## config.mk

```make
export PLATFORM = asap7
export DESIGN_NAME = updown_seq_ctrl_flat
export DESIGN_NICKNAME = d
export VERILOG_FILES = /design/src/rtl/updown_seq_ctrl_if.sv /design/src/rtl/updown_seq_ctrl.sv /design/src/flat_wrapper.sv
export SDC_FILE = /design/constraint.sdc
export NUM_CORES = 1
export LEC_CHECK = 0
export BUFFER_PORTS_ARGS = -buffer_cell BUFx2_ASAP7_75t_R
export CORE_ASPECT_RATIO = 1.5
export CORE_MARGIN = 1
export CORE_UTILIZATION = 64
export CORNER = TC
export DETAILED_ROUTE_END_ITERATION = 7
export PLACE_DENSITY = 0.86
export SYNTH_ARGS = -nofsm -noshare
export SYNTH_HDL_FRONTEND = slang
export SYNTH_SLANG_ARGS = --single-unit
```

## constraint.sdc

```tcl
# times in ps, capacitances in fF
create_clock -name clk -period 410 [get_ports clk]
set_clock_uncertainty 10 [all_clocks]
set_input_delay 41 -clock clk [delete_from_list [all_inputs] [get_ports clk]]
set_output_delay 41 -clock clk [all_outputs]
set_load 1 [all_outputs]
```

## src/rtl/updown_seq_ctrl_if.sv

```systemverilog
// rtl/updown_seq_ctrl_if.sv - command channel into the up/down sequence controller
// The requester drives the master side; the controller's queue is the slave.
interface updown_seq_ctrl_if;
  logic       cmd_valid;
  logic       cmd_ready;
  logic       cmd_up;
  logic [3:0] cmd_load;
  logic [3:0] cmd_len;

  modport master (
    output cmd_valid,
    output cmd_up,
    output cmd_load,
    output cmd_len,
    input  cmd_ready
  );

  modport slave (
    input  cmd_valid,
    input  cmd_up,
    input  cmd_load,
    input  cmd_len,
    output cmd_ready
  );
endinterface

```

## src/rtl/updown_seq_ctrl.sv

```systemverilog
// rtl/updown_seq_ctrl.sv - queued up/down counter sequencer
// Commands wait in a FIFO; the FSM loads, steps the 4-bit counter and pulses done.
module updown_seq_ctrl #(
  parameter int DEPTH = 4
) (
  input  logic                    clk,
  input  logic                    rst,
  updown_seq_ctrl_if.slave        cmd,
  input  logic                    abort,
  output logic [3:0]              count,
  output logic                    busy,
  output logic                    done,
  output logic                    aborted,
  output logic                    wrap,
  output logic [$clog2(DEPTH):0]  q_level
);

  localparam int AW = $clog2(DEPTH);
  localparam int LW = AW + 1;

  typedef enum logic [1:0] {
    S_IDLE,
    S_RUN,
    S_DONE
  } state_t;

  state_t        state;
  logic [8:0]    mem [DEPTH];
  logic [AW-1:0] wr_ptr;
  logic [AW-1:0] rd_ptr;
  logic [LW-1:0] level;
  logic          full;
  logic          empty;
  logic          push;
  logic          pop;
  logic          head_up;
  logic [3:0]    head_load;
  logic [3:0]    head_len;
  logic          dir;
  logic [3:0]    remaining;
  logic [3:0]    next_count;
  logic          step_wraps;

  assign full          = (level == LW'(DEPTH));
  assign empty         = (level == '0);
  assign cmd.cmd_ready = !full && !rst;
  assign push          = cmd.cmd_valid && cmd.cmd_ready;
  // Popping only from registered level keeps a fresh push out of the same edge's pop.
  assign pop           = (state == S_IDLE) && !empty;
  assign {head_up, head_load, head_len} = mem[rd_ptr];
  assign next_count    = dir ? (count + 4'd1) : (count - 4'd1);
  assign step_wraps    = dir ? (count == 4'hF) : (count == 4'h0);
  assign q_level       = level;

  always_ff @(posedge clk) begin
    if (push) begin
      mem[wr_ptr] <= {cmd.cmd_up, cmd.cmd_load, cmd.cmd_len};
    end
  end

  always_ff @(posedge clk) begin
    if (rst) begin
      wr_ptr <= '0;
      rd_ptr <= '0;
      level  <= '0;
    end else begin
      if (push) begin
        wr_ptr <= wr_ptr + AW'(1);
      end
      if (pop) begin
        rd_ptr <= rd_ptr + AW'(1);
      end
      case ({push, pop})
        2'b10:   level <= level + LW'(1);
        2'b01:   level <= level - LW'(1);
        default: level <= level;
      endcase
    end
  end

  always_ff @(posedge clk) begin
    if (rst) begin
      state     <= S_IDLE;
      count     <= 4'b0000;
      remaining <= 4'd0;
      dir       <= 1'b0;
      busy      <= 1'b0;
      done      <= 1'b0;
      aborted   <= 1'b0;
      wrap      <= 1'b0;
    end else begin
      done    <= 1'b0;
      aborted <= 1'b0;
      wrap    <= 1'b0;
      case (state)
        S_IDLE: begin
          if (pop) begin
            count     <= head_load;
            remaining <= head_len;
            dir       <= head_up;
            busy      <= 1'b1;
            if (head_len != 4'd0) begin
              state <= S_RUN;
            end else begin
              state <= S_DONE;
              done  <= 1'b1;
            end
          end
        end
        S_RUN: begin
          // Abort wins over the step, so the count freezes at its current value.
          if (abort) begin
            state   <= S_DONE;
            done    <= 1'b1;
            aborted <= 1'b1;
          end else begin
            count     <= next_count;
            wrap      <= step_wraps;
            remaining <= remaining - 4'd1;
            if (remaining == 4'd1) begin
              state <= S_DONE;
              done  <= 1'b1;
            end
          end
        end
        S_DONE: begin
          state <= S_IDLE;
          busy  <= 1'b0;
        end
        default: begin
          state <= S_IDLE;
          busy  <= 1'b0;
        end
      endcase
    end
  end

endmodule

```

## src/flat_wrapper.sv

```systemverilog
// flat-port wrapper written by rule: the top's interface ports become plain ports
module updown_seq_ctrl_flat 
#(
  parameter int DEPTH = 4
)
  (clk, rst, abort, count, busy, done, aborted, wrap, q_level, cmd_cmd_valid, cmd_cmd_up, cmd_cmd_load, cmd_cmd_len, cmd_cmd_ready);
  updown_seq_ctrl_if cmd_i ();
  input  logic clk;
  input  logic rst;
  input  logic abort;
  output logic [3:0] count;
  output logic busy;
  output logic done;
  output logic aborted;
  output logic wrap;
  output logic [$clog2(DEPTH):0] q_level;
  input wire logic [$bits(cmd_i.cmd_valid)-1:0] cmd_cmd_valid;
  input wire logic [$bits(cmd_i.cmd_up)-1:0] cmd_cmd_up;
  input wire logic [$bits(cmd_i.cmd_load)-1:0] cmd_cmd_load;
  input wire logic [$bits(cmd_i.cmd_len)-1:0] cmd_cmd_len;
  output wire logic [$bits(cmd_i.cmd_ready)-1:0] cmd_cmd_ready;
  assign cmd_i.cmd_valid = cmd_cmd_valid;
  assign cmd_i.cmd_up = cmd_cmd_up;
  assign cmd_i.cmd_load = cmd_cmd_load;
  assign cmd_i.cmd_len = cmd_cmd_len;
  assign cmd_cmd_ready = cmd_i.cmd_ready;
  updown_seq_ctrl #(.DEPTH(DEPTH)) u_core (.clk(clk), .rst(rst), .cmd(cmd_i), .abort(abort), .count(count), .busy(busy), .done(done), .aborted(aborted), .wrap(wrap), .q_level(q_level));
endmodule
```

==> After elaboration in Yosys (flattened, before gate mapping) <==
Memory sizes are Yosys's and may differ from the RTL's. A register that Yosys moved wholly into a read port is not among the register bits.
Cells that the tools add are included.
{ "totals": {"regBits": 22, "mem_bits_rw": 36, "memories": 1} }
{ "memory_table": {"columns": ["memory", "words", "width", "read_ports", "rd_ports_with_merged_regs", "write_ports", "line", "text"], "rows": [
  ["u_core.mem", 4, 9, 1, 1, 1, "updown_seq_ctrl.sv:28", "logic [8:0] mem [DEPTH];"]
]} }
{ "classes": {"addsub": 7, "eq_ne": 9, "muxes": 26, "n_bitwise": 1, "n_reduce_logical": 18} }
{ "ops": {"columns": ["operator", "count"], "rows": [
  ["$mux 4", 5],
  ["$pmux 4 s2", 2],
  ["$mux 2", 6],
  ["$mux 1", 9],
  ["$sub 4x1->4 const B", 2],
  ["$pmux 3 s2", 1],
  ["$reduce_and 2->1", 3],
  ["$add 2x1->2 const B", 2],
  ["$add 4x1->4 const B", 1],
  ["$eq 2x1->1 const B", 2],
  ["$eq 4x1->1 const B", 1],
  ["$eq 4x4->1 const B", 1],
  ["$logic_not 4->1", 1],
  ["$pmux 1 s2", 2],
  ["$pmux 2 s2", 1],
  ["$reduce_bool 2->1", 2],
  ["$reduce_bool 4->1", 1],
  ["$add 3x1->3 const B", 1],
  ["$eq 3x3->1 const B", 1],
  ["$logic_and 1x1->1", 3],
  ["$logic_not 1->1", 3],
  ["$logic_not 3->1", 1],
  ["$ne 3x2->1 const B", 1],
  ["$reduce_and 3->1", 1],
  ["other kinds (8)", 8]
]} }

==> Logic depth before layout (Yosys ltp) <==
Gate-level depths: netlist of the first run.
{ "depth": {"depth_word": 6, "depth_mapped": 8, "depth_no_buf": 6} }

==> Worst setup path after synthesis of the first run <==
No wires, ideal clock.
{ "synth_path": {"path_kind": "register to register", "startpoint": "register u_core.level[0], in the netlist u_core.q_level[0]", "endpoint": "register u_core.wr_ptr[1]", "setup_ps": 20.2, "arrival_time_ps": 231.2, "t_required_ps": 379.8, "path_slack_ps": 148.6, "path_stages_with_launch": 7, "n_path_buf": 2, "path_cell_list": "DFFHQNx1 NAND2x1 OA211x2 BUFx12f BUFx3 AO21x1 AND3x2"} }
{ "synth_between": {"elab_chain_len": 4} }
{ "synth_rtl": {"columns": ["element", "line", "text"], "rows": [
  ["start, declared", "updown_seq_ctrl.sv:31", "logic [LW-1:0] level;"],
  ["start signal, assigned", "updown_seq_ctrl.sv:74", "2'b10: level <= level + LW'(1);"],
  ["start signal, assigned", "updown_seq_ctrl.sv:75", "2'b01: level <= level - LW'(1);"],
  ["start signal, assigned", "updown_seq_ctrl.sv:76", "default: level <= level;"],
  ["$eq 3x3->1", "updown_seq_ctrl.sv:44", "assign full = (level == LW'(DEPTH));"],
  ["$logic_not 1->1", "updown_seq_ctrl.sv:46", "assign cmd.cmd_ready = !full && !rst;"],
  ["$logic_and 1x1->1", "updown_seq_ctrl.sv:46", null],
  ["$logic_and 1x1->1", "updown_seq_ctrl.sv:47", "assign push = cmd.cmd_valid && cmd.cmd_ready;"],
  ["end signal, assigned", "updown_seq_ctrl.sv:68", "wr_ptr <= wr_ptr + AW'(1);"],
  ["end, declared", "updown_seq_ctrl.sv:29", "logic [AW-1:0] wr_ptr;"]
]} }
Every way passes these cells.
A chain may end at the register's enable or synchronous reset.

==> Worst setup path after layout of the first run <==
{ "layout_path": {"startpoint": "register u_core.level[0], in the netlist u_core.q_level[0]", "endpoint": "memory u_core.mem[1][7]"} }
{ "layout_between": {"elab_chain_len": 6} }
{ "layout_rtl": {"columns": ["element", "line", "text"], "rows": [
  ["$eq 3x3->1", "updown_seq_ctrl.sv:44", null],
  ["$logic_not 1->1", "updown_seq_ctrl.sv:46", null],
  ["$logic_and 1x1->1", "updown_seq_ctrl.sv:46", null],
  ["$logic_and 1x1->1", "updown_seq_ctrl.sv:47", null],
  ["$mux 1", "updown_seq_ctrl.sv:56", "if (push) begin"],
  ["$mux 1 (not written as such)", "updown_seq_ctrl.sv:57", "mem[wr_ptr] <= {cmd.cmd_up, cmd.cmd_load, cmd.cmd_len};"],
  ["end, declared", "updown_seq_ctrl.sv:28", null]
]} }
Every way passes these cells.

==> flow_metrics.env, run 1 <==
export IMPL_cts_sinks=60
export IMPL_slew_violations=0
export IMPL_die_area_um2=105
export IMPL_synth_top_area_cell="DFFHQNx1"
export IMPL_min_from="cmd_cmd_len[0]"
export IMPL_maxSlewHeadroom=0.510
export IMPL_drt_iter0_markers=93
export IMPL_via_per_inst=6.82
export IMPL_fin_setup_tns_ps=0
export IMPL_finalSetupViolCount=0
export IMPL_peakVddDrop_uv=3180
export IMPL_cp_max_fo=18
export IMPL_port_buffers=24
export IMPL_cts_tree="built"
export IMPL_synth_cells=325
export IMPL_place_hpwl_um=543
export IMPL_synth_seq_cells=60
export IMPL_cp_data_arrival_time_ps=398
export IMPL_fp_dieW_um=8.69
export IMPL_cts_clk_slew_worst_paths_ps=33
export IMPL_endpoint_kind="flip-flop"
export IMPL_finalPower_uw=705
export IMPL_place_worst_setup_slack_ps=72.4
export IMPL_worstMarginPinSlew_ps=157
export IMPL_p_leak_uw=0.0400
export IMPL_synthDistinctLibCells=34
export IMPL_ctsHoldBuffers=11
export IMPL_ant_nets=0
export IMPL_drcViolationCount=0
export IMPL_drive_above_1_share=0.337
export IMPL_hp_class="in2reg"
export IMPL_final_net_count=374
export IMPL_cp_slowest_stage_delay_ps=98
export IMPL_hold_ws_ps=7.31
export IMPL_syn_area_um2=43.0
export IMPL_antenna_cells=0
export IMPL_startpoint_type="flip-flop"
export IMPL_final_area_um2=47.8
export IMPL_max_freq_mhz=2850
export IMPL_pin_count=25
export IMPL_layout_worst_path_cycle_share=0.854
export IMPL_globalplace_congestion=0.566
export IMPL_grt_max_degree=33
export IMPL_syn_num_nets=339
export IMPL_clk_path_buf_depth=2
export IMPL_insertion_delay_ps=62
export IMPL_cts_buffers=9
export IMPL_finalCriticalPeriod_ps=350
export IMPL_avgRoutedWirePerCell_um=1.74
export IMPL_grt_pass1_wl_um=1250
export IMPL_die_h_um=12.0
export IMPL_cts_resized=0
export IMPL_drt_total_wl_um=759
export IMPL_required_ps=458
export IMPL_postSynthAreaPerCell_um2=0.132
export IMPL_yosysWarnings=1
export IMPL_core_um2=64.6
export IMPL_yosysSeqAreaShare=0.407
export IMPL_yosys_area_top_type_share=0.407
export IMPL_h_tree_depth=3
export IMPL_first_global_vias=2770
export IMPL_cts_root_buf="BUFx2"
export IMPL_gr_total_overflow=0
export IMPL_vias=2980
export IMPL_r2r_start="u_core.q_level[0]"
export IMPL_postCtsSetupRepairBufs=0
export IMPL_crit_family="simple AND/OR/NAND/NOR gates"
export IMPL_drtPass1Iterations=4
export IMPL_final_hold_violation_count=0
export IMPL_crit_slowest_cell="AND3x1"
export IMPL_worstPathCellList="NAND2x1, OA211x2, AND3x1, NOR2x1, AO21x2"
export IMPL_power_density_nw_per_um2=14700
export IMPL_grtUsageTotal=0.0924
export IMPL_r2r_slack_ps=60
export IMPL_postLayoutSetupSlackWorst_ps=59.7
export IMPL_start_util=0.665
export IMPL_rsz0062_at_grt="no"
export IMPL_dpl_cell_area_um2=45.2
export IMPL_synth_area_leaders="DFFHQNx1 41%, AO21x1 7.5%, NAND2x1 5.7%, OA211x2 5.7%, OA21x2 4.8%"
export IMPL_rows=36
export IMPL_syn2layout_area_growth_pct=11.3
export IMPL_startpoint="u_core.q_level[0]"
export IMPL_critPathBufInv=0
export IMPL_drv_cap=0
export IMPL_status="completed"
export IMPL_critical_path_class="reg2reg"
==> per-stage QoR <==
step,instances,utilization
global route,437,0.741
detailed placement,409,0.700
CTS,436,0.740
global placement,409,0.700
floorplan,325,-
finish,437,0.741
==> synth_stat cells (all sizes together) <==
| cell type | count |
|---|---|
| INV | 38 |
| OR4 | 3 |
| XNOR2 | 4 |
| AND2 | 10 |
| OAI21 | 5 |
| XOR2 | 1 |
| NOR2 | 19 |
| OR2 | 6 |
| AO221 | 1 |
| OR3 | 5 |
| AOI21 | 1 |
| AO32 | 5 |
| AOI211 | 4 |
| OA21 | 20 |
| NAND3 | 3 |
| AO22 | 1 |
| NAND2 | 28 |
| AND3 | 13 |
| AO21 | 38 |
| OA211 | 21 |
| AOI221 | 2 |
| FA | 1 |
| BUF | 17 |
| DFFHQN | 60 |
| AND4 | 18 |
| AND5 | 1 |
==> report_power, final <==
part	total, µW	switching [µW]	leakage [µW]	internal (µW)
sequential	289	39.0	0.0135	250
clock	136	63.9	0.00219	72.2
combinational	280	132	0.0243	148
==> cell type report <==
cell class              count  area, µm²
clock inverters             1     0.0729
well taps                  72       2.10
inverters                  38       1.76
fillers                   332       16.7
clock buffers              15       1.71
multi-input cells         210       21.6
repair buffers             41       3.06
flip-flops and latches     60       17.5
==> layout by cell type, fill, tap and decap left out, drive strengths merged, types with 5 or more instances in the layout <==
cell    count
OR2         6
AND2       10
AND3       13
NOR2       19
DFFHQN     60
NAND2      28
OA211      21
AO32        5
AND4       18
AO21       38
OR3         5
BUF        56
OAI21       5
INV        39
OA21       20
==> worst paths after layout <==
kind,to,cells after the start
setup / recovery,u_core.mem[1][7],5
hold / removal,u_core.mem[1][0],3
setup reg to reg,u_core.mem[1][7],5
hold reg to reg,u_core.mem[3][6],2
==> tightest hold or removal path, stage by stage <==
cell and delay (ps):
BUFx2 15, BUFx2 21, AO21x1 22
==> per-layer routing <==
metal,up-vias,wire (µm),global-route usage
M1,1193,-,-
M2,1594,263,0.182
M3,173,420,0.206
M4,20,54,0.0258
M5,0,20,0.0321
M6,0,0,0
M7,-,0,0
==> kinds of logic (layout without fill, tap and decap cells) <==
logic type | count (synthesis) | after routing | share of synthesized area
compound gates | 98 | 98 | 0.244
xor+xnor | 5 | 5 | 0.0190
fa+ha+maj | 1 | 1 | 0.00475
buf+inv | 55 | 95 | 0.0893
flops | 60 | 60 | 0.407
simple gates | 106 | 106 | 0.235
==> registers in the layout, indices dropped and copies added, names as in the netlist, 2 cells and up, named ones only <==
name	flops
u_core.count	4
u_core.state	2
u_core.wr_ptr	2
u_core.q_level	3
u_core.rd_ptr	2
u_core.remaining	4
u_core.mem	36
No activity file was read; power rests on OpenSTA's default activity.
==> run 2, diff against run 1 <==
--- a/config.mk
+++ b/config.mk
@@ -5,12 +5,14 @@
 export SDC_FILE = /design/constraint.sdc
 export NUM_CORES = 1
 export LEC_CHECK = 0
+export ABC_AREA = 1
 export BUFFER_PORTS_ARGS = -buffer_cell BUFx2_ASAP7_75t_R
 export CORE_ASPECT_RATIO = 1.5
 export CORE_MARGIN = 1
 export CORE_UTILIZATION = 64
 export CORNER = TC
 export DETAILED_ROUTE_END_ITERATION = 7
+export GPL_TIMING_DRIVEN = 0
 export PLACE_DENSITY = 0.86
 export SYNTH_ARGS = -nofsm -noshare
 export SYNTH_HDL_FRONTEND = slang
==> run 2 against run 1 <==
  * Final cell count grew 4.8%
  * Combinational power increased by 74%
  * Synthesized cell count is 3.4% higher
  * Flip-flop and latch count stayed put
  * Fmax increased by 22%
  * Power grew 40%
  * Largest cell class unchanged
  * Largest power group is now combinational logic
==> flow_metrics.env, run 2 <==
export IMPL_maxSlewHeadroom=0.678
export IMPL_syn_num_nets=350
export IMPL_cp_slowest_stage_delay_ps=75
export IMPL_cts_tree="built"
export IMPL_yosys_top_cells_count="66 x AO21x1, 60 x DFFHQNx1, 51 x NOR2x1"
export IMPL_h_tree_depth=3
export IMPL_layout_common_cells="66 x AO21x1, 60 x DFFHQNx1, 51 x NOR2x1, 48 x BUFx2, 34 x INVx1"
export IMPL_status="completed"
export IMPL_power_density_nw_per_um2=19900
export IMPL_reg2reg_to="u_core.mem[3][7]"
export IMPL_regMostFlops="u_core.mem"
export IMPL_syn2layout_area_growth_pct=15.2
export IMPL_r2r_slack_ps=123
export IMPL_pin_count=25
export IMPL_postSynthAreaPerCell_um2=0.128
export IMPL_synth_top_area_cell="DFFHQNx1"
export IMPL_final_net_count=396
export IMPL_dpl_cell_area_um2=46.8
export IMPL_synth_xor_area_share=0.0112
export IMPL_die_h_um=12.0
export IMPL_port_buffers=24
export IMPL_drive_above_1_share=0.223
export IMPL_holdPathStages=3
export IMPL_globalplace_congestion=0.531
export IMPL_grt_pass1_wl_um=1240
export IMPL_top_regs="u_core.mem x36, u_core.count x4, u_core.remaining x4"
export IMPL_drcViolationCount=0
export IMPL_grtUsageTotal=0.0917
export IMPL_gr_total_overflow=0
export IMPL_peakVddDrop_uv=3560
export IMPL_cts_clk_slew_worst_paths_ps=29
export IMPL_yosysSeqAreaShare=0.407
export IMPL_postCtsSetupRepairBufs=0
export IMPL_antenna_cells=0
export IMPL_core_um2=64.6
export IMPL_finalPower_uw=985
export IMPL_yosysMostFrequentCell="AO21x1"
export IMPL_slew_violations=0
export IMPL_layout_commonest_cell="AO21x1"
export IMPL_worstPathCellList="NAND2x2, OAI21x1, NOR2x2, NAND2x2, NOR2x2, BUFx6f, NOR2x1, AO21x2"
export IMPL_n_fill_cell=349
export IMPL_synth_main_ff_cell="DFFHQNx1"
export IMPL_max_freq_mhz=3490
export IMPL_insertion_delay_ps=62
export IMPL_die_area_um2=105
export IMPL_vias=2888
export IMPL_crit_slowest_cell="DFFHQNx1"
export IMPL_fp_dieW_um=8.69
export IMPL_yosys_area_top_type_share=0.407
export IMPL_rows=36
export IMPL_yosys_area_share_simple=0.214
export IMPL_final_hold_violation_count=0
export IMPL_via_per_inst=6.31
export IMPL_p_leak_uw=0.0398
export IMPL_syn_area_um2=43.0
export IMPL_endpoint_kind="flip-flop"
export IMPL_hp_class="in2reg"
export IMPL_ant_nets=0
export IMPL_layout_worst_path_cycle_share=0.699
export IMPL_place_hpwl_um=529
export IMPL_grt_max_degree=11
export IMPL_min_to="u_core.wr_ptr[0]"
export IMPL_drtPass1Iterations=2
export IMPL_yosysWarnings=1
export IMPL_synthAdderAreaFrac=0.00475
export IMPL_cp_data_arrival_time_ps=327
export IMPL_synth_area_leaders="DFFHQNx1 41%, AO21x1 13%, NOR2x1 10%, AOI21x1 7.9%, OAI21x1 5.7%"
export IMPL_synthDistinctLibCells=30
export IMPL_required_ps=451
export IMPL_largest_register_ffs=36
export IMPL_hold_ws_ps=5.33
export IMPL_finalSetupViolCount=0
export IMPL_cp_max_fo=10
export IMPL_drt_iter0_markers=24
export IMPL_critical_path_class="reg2reg"
export IMPL_r2r_start="u_core.q_level[1]"
export IMPL_cts_root_buf="BUFx2"
export IMPL_startpoint_type="flip-flop"
export IMPL_finalCriticalPeriod_ps=287
export IMPL_final_util=0.767
export IMPL_r2r_cells=8
export IMPL_synth_compound_area_frac=0.288
export IMPL_drt_total_wl_um=715
export IMPL_worstMarginPinSlew_ps=103
export IMPL_clk_path_buf_depth=2
export IMPL_synth_comb_area_leader="compound AO/OA/AOI/OAI gates"
export IMPL_start_util=0.666
export IMPL_min_from="cmd_cmd_valid"
export IMPL_synth_seq_cells=60
export IMPL_first_global_vias=2873
export IMPL_async_reset_ff_frac=0
export IMPL_rsz0062_at_grt="no"
export IMPL_avgRoutedWirePerCell_um=1.56
export IMPL_cts_buffers=9
export IMPL_drv_cap=0
export IMPL_fin_setup_tns_ps=0
export IMPL_cts_sinks=60
export IMPL_final_area_um2=49.5
export IMPL_synth_cells=336
==> run 2: area by class of cell <==
class	instances	area [µm²]	share of cell area
Timing Repair Buffer	35	2.55	0.0515
Sequential cell	60	17.5	0.353
Clock buffer	14	1.82	0.0368
Buffer	14	1.55	0.0312
Tap cell	72	2.10	0.0424
Clock inverter	1	0.0729	0.00147
Inverter	37	1.68	0.0338
Multi-Input combinational cell	225	22.3	0.450
==> run 2: metal layers <==
metal  track usage  vias to the layer above  wire length [µm]
M7               0                        -                 0
M6               0                        0                 0
M5          0.0392                        0                23
M4          0.0195                       28                34
M3           0.204                       93               394
M2           0.180                     1568               262
M1               -                     1199                 -
==> run 2: worst max path at each step <==
stage,start,to,slack (ps),cells after the start
final,u_core.q_level[1],u_core.mem[3][7],123,8
after global routing,u_core.q_level[1],u_core.mem[1][7],113,8
after CTS,u_core.q_level[1],u_core.mem[3][7],125,8
after detailed placement,u_core.q_level[1],u_core.mem[3][7],128,8
after global placement,u_core.q_level[1],u_core.mem[3][7],129,8
after floorplan,u_core.q_level[1],u_core.mem[3][7],147,8
==> run 2: kinds of logic after synthesis <==
logic type / count (synthesis)
and+or+nand+nor: 99
AOI/OAI and AO/OA: 122
xor gates and xnor gates: 3
adders and majority gates: 1
DFF: 60
buffers and inverters: 51
==> run 2: critical path, delay by kind of cell, from the launching register on <==
family / cells / cell delay [ps]
and+or+nand+nor: 5 / 116
buffers and inverters: 1 / 34
DFF: 1 / 75
AOI/OAI and AO/OA: 2 / 37
==> run 2: report_power, final <==
| group | total (µW) | internal (µW) | switching [µW] |
|---|---|---|---|
| Clock | 145 | 81.8 | 62.7 |
| Sequential | 354 | 298 | 55.3 |
| Combinational | 487 | 220 | 267 |
| Total | 985 | 600 | 385 |
==> run 2: stage by stage <==
stage	setup WS, ps	std cells
6_report	123	458
5_1_grt	113	458
4_1_cts	125	458
3_5_place_dp	128	432
3_3_place_gp	129	432
2_1_floorplan	147	336
==> run 2: what timing repair did <==
action | 4_1_cts | 5_1_grt
gates resized for setup | 0 | 0
hold endpoints to repair | 39 | 0
hold buffers | 11 | 0
setup endpoints to repair | 0 | 0
==> run 3, diff against run 2 <==
--- a/config.mk
+++ b/config.mk
@@ -9,11 +9,11 @@
 export BUFFER_PORTS_ARGS = -buffer_cell BUFx2_ASAP7_75t_R
 export CORE_ASPECT_RATIO = 1.5
 export CORE_MARGIN = 1
-export CORE_UTILIZATION = 64
+export CORE_UTILIZATION = 60
 export CORNER = TC
 export DETAILED_ROUTE_END_ITERATION = 7
 export GPL_TIMING_DRIVEN = 0
-export PLACE_DENSITY = 0.86
+export PLACE_DENSITY = 0.81
 export SYNTH_ARGS = -nofsm -noshare
 export SYNTH_HDL_FRONTEND = slang
 export SYNTH_SLANG_ARGS = --single-unit
==> constraint.sdc (replaced) <==
# times in ps, capacitances in fF
create_clock -name clk -period 295 [get_ports clk]
set_clock_uncertainty 10 [all_clocks]
set_input_delay 29.5 -clock clk [delete_from_list [all_inputs] [get_ports clk]]
set_output_delay 29.5 -clock clk [all_outputs]
set_load 1 [all_outputs]
==> run 3 against run 2 <==
  * Sequential power up 38%
  * Wire length up 1.3%
  * Non-clock buffer count grew 14
  * Final area increased by 1.5%
  * Hold slack improved by 3.7 ps
  * Worst setup slack got worse by 110 ps
  * Largest cell class unchanged
==> flow_metrics.env, run 3 (same netlist as run 2, synthesis figures left out) <==
export IMPL_critical_path_class="reg2reg"
export IMPL_cts_clk_slew_worst_paths_ps=28
export IMPL_finalSetupViolCount=0
export IMPL_required_ps=334
export IMPL_r2r_start="u_core.q_level[1]"
export IMPL_globalplace_congestion=0.530
export IMPL_cp_data_arrival_time_ps=322
export IMPL_die_h_um=12.4
export IMPL_hp_class="in2reg"
export IMPL_vias=2935
export IMPL_cp_max_fo=10
export IMPL_drcViolationCount=0
export IMPL_final_cell_count_no_fill=475
export IMPL_ant_nets=0
export IMPL_pin_count=25
export IMPL_startpoint="u_core.q_level[1]"
export IMPL_grt_max_degree=11
export IMPL_top_layer="M5"
export IMPL_gr_total_overflow=0
export IMPL_top_regs="u_core.mem x36, u_core.count x4, u_core.remaining x4"
export IMPL_grt_pass1_wl_um=1240
export IMPL_n_fill_cell=377
export IMPL_peakVddDrop_uv=5580
export IMPL_finalPower_uw=1340
export IMPL_regMostFlops="u_core.mem"
export IMPL_power_density_nw_per_um2=26600
export IMPL_antenna_cells=0
export IMPL_cts_root_buf="BUFx2"
export IMPL_final_hold_violation_count=0
export IMPL_avgRoutedWirePerCell_um=1.52
export IMPL_cts_buffers=9
export IMPL_layout_commonest_cell="AO21x1"
export IMPL_startpoint_type="flip-flop"
export IMPL_fp_dieW_um=8.91
export IMPL_dpl_cell_count=436
export IMPL_final_util=0.714
export IMPL_drive_above_1_share=0.248
export IMPL_layout_common_cells="66 x AO21x1, 61 x BUFx2, 60 x DFFHQNx1, 51 x NOR2x1, 34 x INVx1"
export IMPL_insertion_delay_ps=61
export IMPL_r2r_slack_ps=12
export IMPL_syn2layout_area_growth_pct=16.9
export IMPL_start_util=0.611
export IMPL_slew_violations=0
export IMPL_endpoint_kind="flip-flop"
export IMPL_drt_iter0_markers=23
export IMPL_drv_cap=0
export IMPL_p_leak_uw=0.0402
export IMPL_via_per_inst=6.18
export IMPL_postLayoutSetupSlackWorst_ps=12.1
export IMPL_max_freq_mhz=3530
export IMPL_clk_path_buf_depth=2
export IMPL_wl_m2_um=254
export IMPL_status="completed"
export IMPL_grtUsageTotal=0.0891
export IMPL_die_area_um2=110
export IMPL_worstMarginPinSlew_ps=101
export IMPL_drtPass1Iterations=2
export IMPL_maxSlewHeadroom=0.684
export IMPL_largest_register_ffs=36
export IMPL_cts_tree="built"
export IMPL_rows=38
export IMPL_place_hpwl_um=525
export IMPL_wl_m4_um=45
export IMPL_cts_sinks=60
export IMPL_route_m3_wl_um=397
export IMPL_final_net_count=410
export IMPL_finalCriticalPeriod_ps=283
export IMPL_first_global_vias=2992
export IMPL_core_um2=70.4
export IMPL_place_worst_setup_slack_ps=10.8
export IMPL_h_tree_depth=3
export IMPL_layout_worst_path_cycle_share=0.959
export IMPL_port_buffers=24
export IMPL_drt_total_wl_um=724
export IMPL_min_from="rst"
-- run 3: cell count changes in the layout (fill, tap and decap cells not counted), sizes merged --
cell  previous run  this run
BUF             63        77
INV             38        37
-- run 3: layer usage --
metal	vias up	track usage
M1	1226	-
M2	1559	0.164
M3	122	0.204
M4	28	0.0242
M5	0	0.0382
M6	0	0
M7	-	0
-- run 3: critical path: stages, from the launching register on --
cell      delay (ps)
DFFHQNx1          70
NAND2x2           15
OAI21x1           20
NOR2x2            25
NAND2x2           29
NOR2x2            35
BUFx6f            34
NOR2x1            12
AO21x2            17
-- run 3: worst paths after layout --
| check | endpoint | cells after the start |
|---|---|---|
| worst max-delay path | u_core.mem[3][7] | 8 |
| worst min-delay path | u_core.remaining[2] | 5 |
| worst max register to register | u_core.mem[3][7] | 8 |
| worst min register to register | flip-flop | 2 |
-- run 3: power by group --
part / internal (µW) / switching, µW / total (µW)
Sequential: 415 / 75.6 / 490
Combinational: 313 / 373 / 685
Clock: 82.1 / 80.7 / 163
-- run 3: cell type report --
type	instances	area (µm²)	share of cell area
tap	76	2.22	0.0441
sequential	60	17.5	0.348
clock buffer	14	1.46	0.0290
buffer	14	1.55	0.0307
inverter	37	1.68	0.0334
multi-input combinational	225	22.3	0.443
timing repair buffer	49	3.60	0.0716
-- run 3: per-stage QoR --
stage                     area, µm²  hold slack [ps]  setup TNS (ps)
final                          50.3             9.03               0
after global routing           50.3             3.46         -0.0371
after CTS                      50.0             1.20               0
after detailed placement       47.0             46.3               0
after global placement         47.0             46.7               0
after floorplan                43.0             22.1               0
-- run 3: what timing repair did --
| action | CTS | global route |
|---|---|---|
| setup endpoints to repair | 0 | 2 |
| setup buffers | 0 | 2 |
| resized for setup | 0 | 0 |
| hold buffers | 22 | 1 |
| hold endpoints to repair | 45 | 1 |
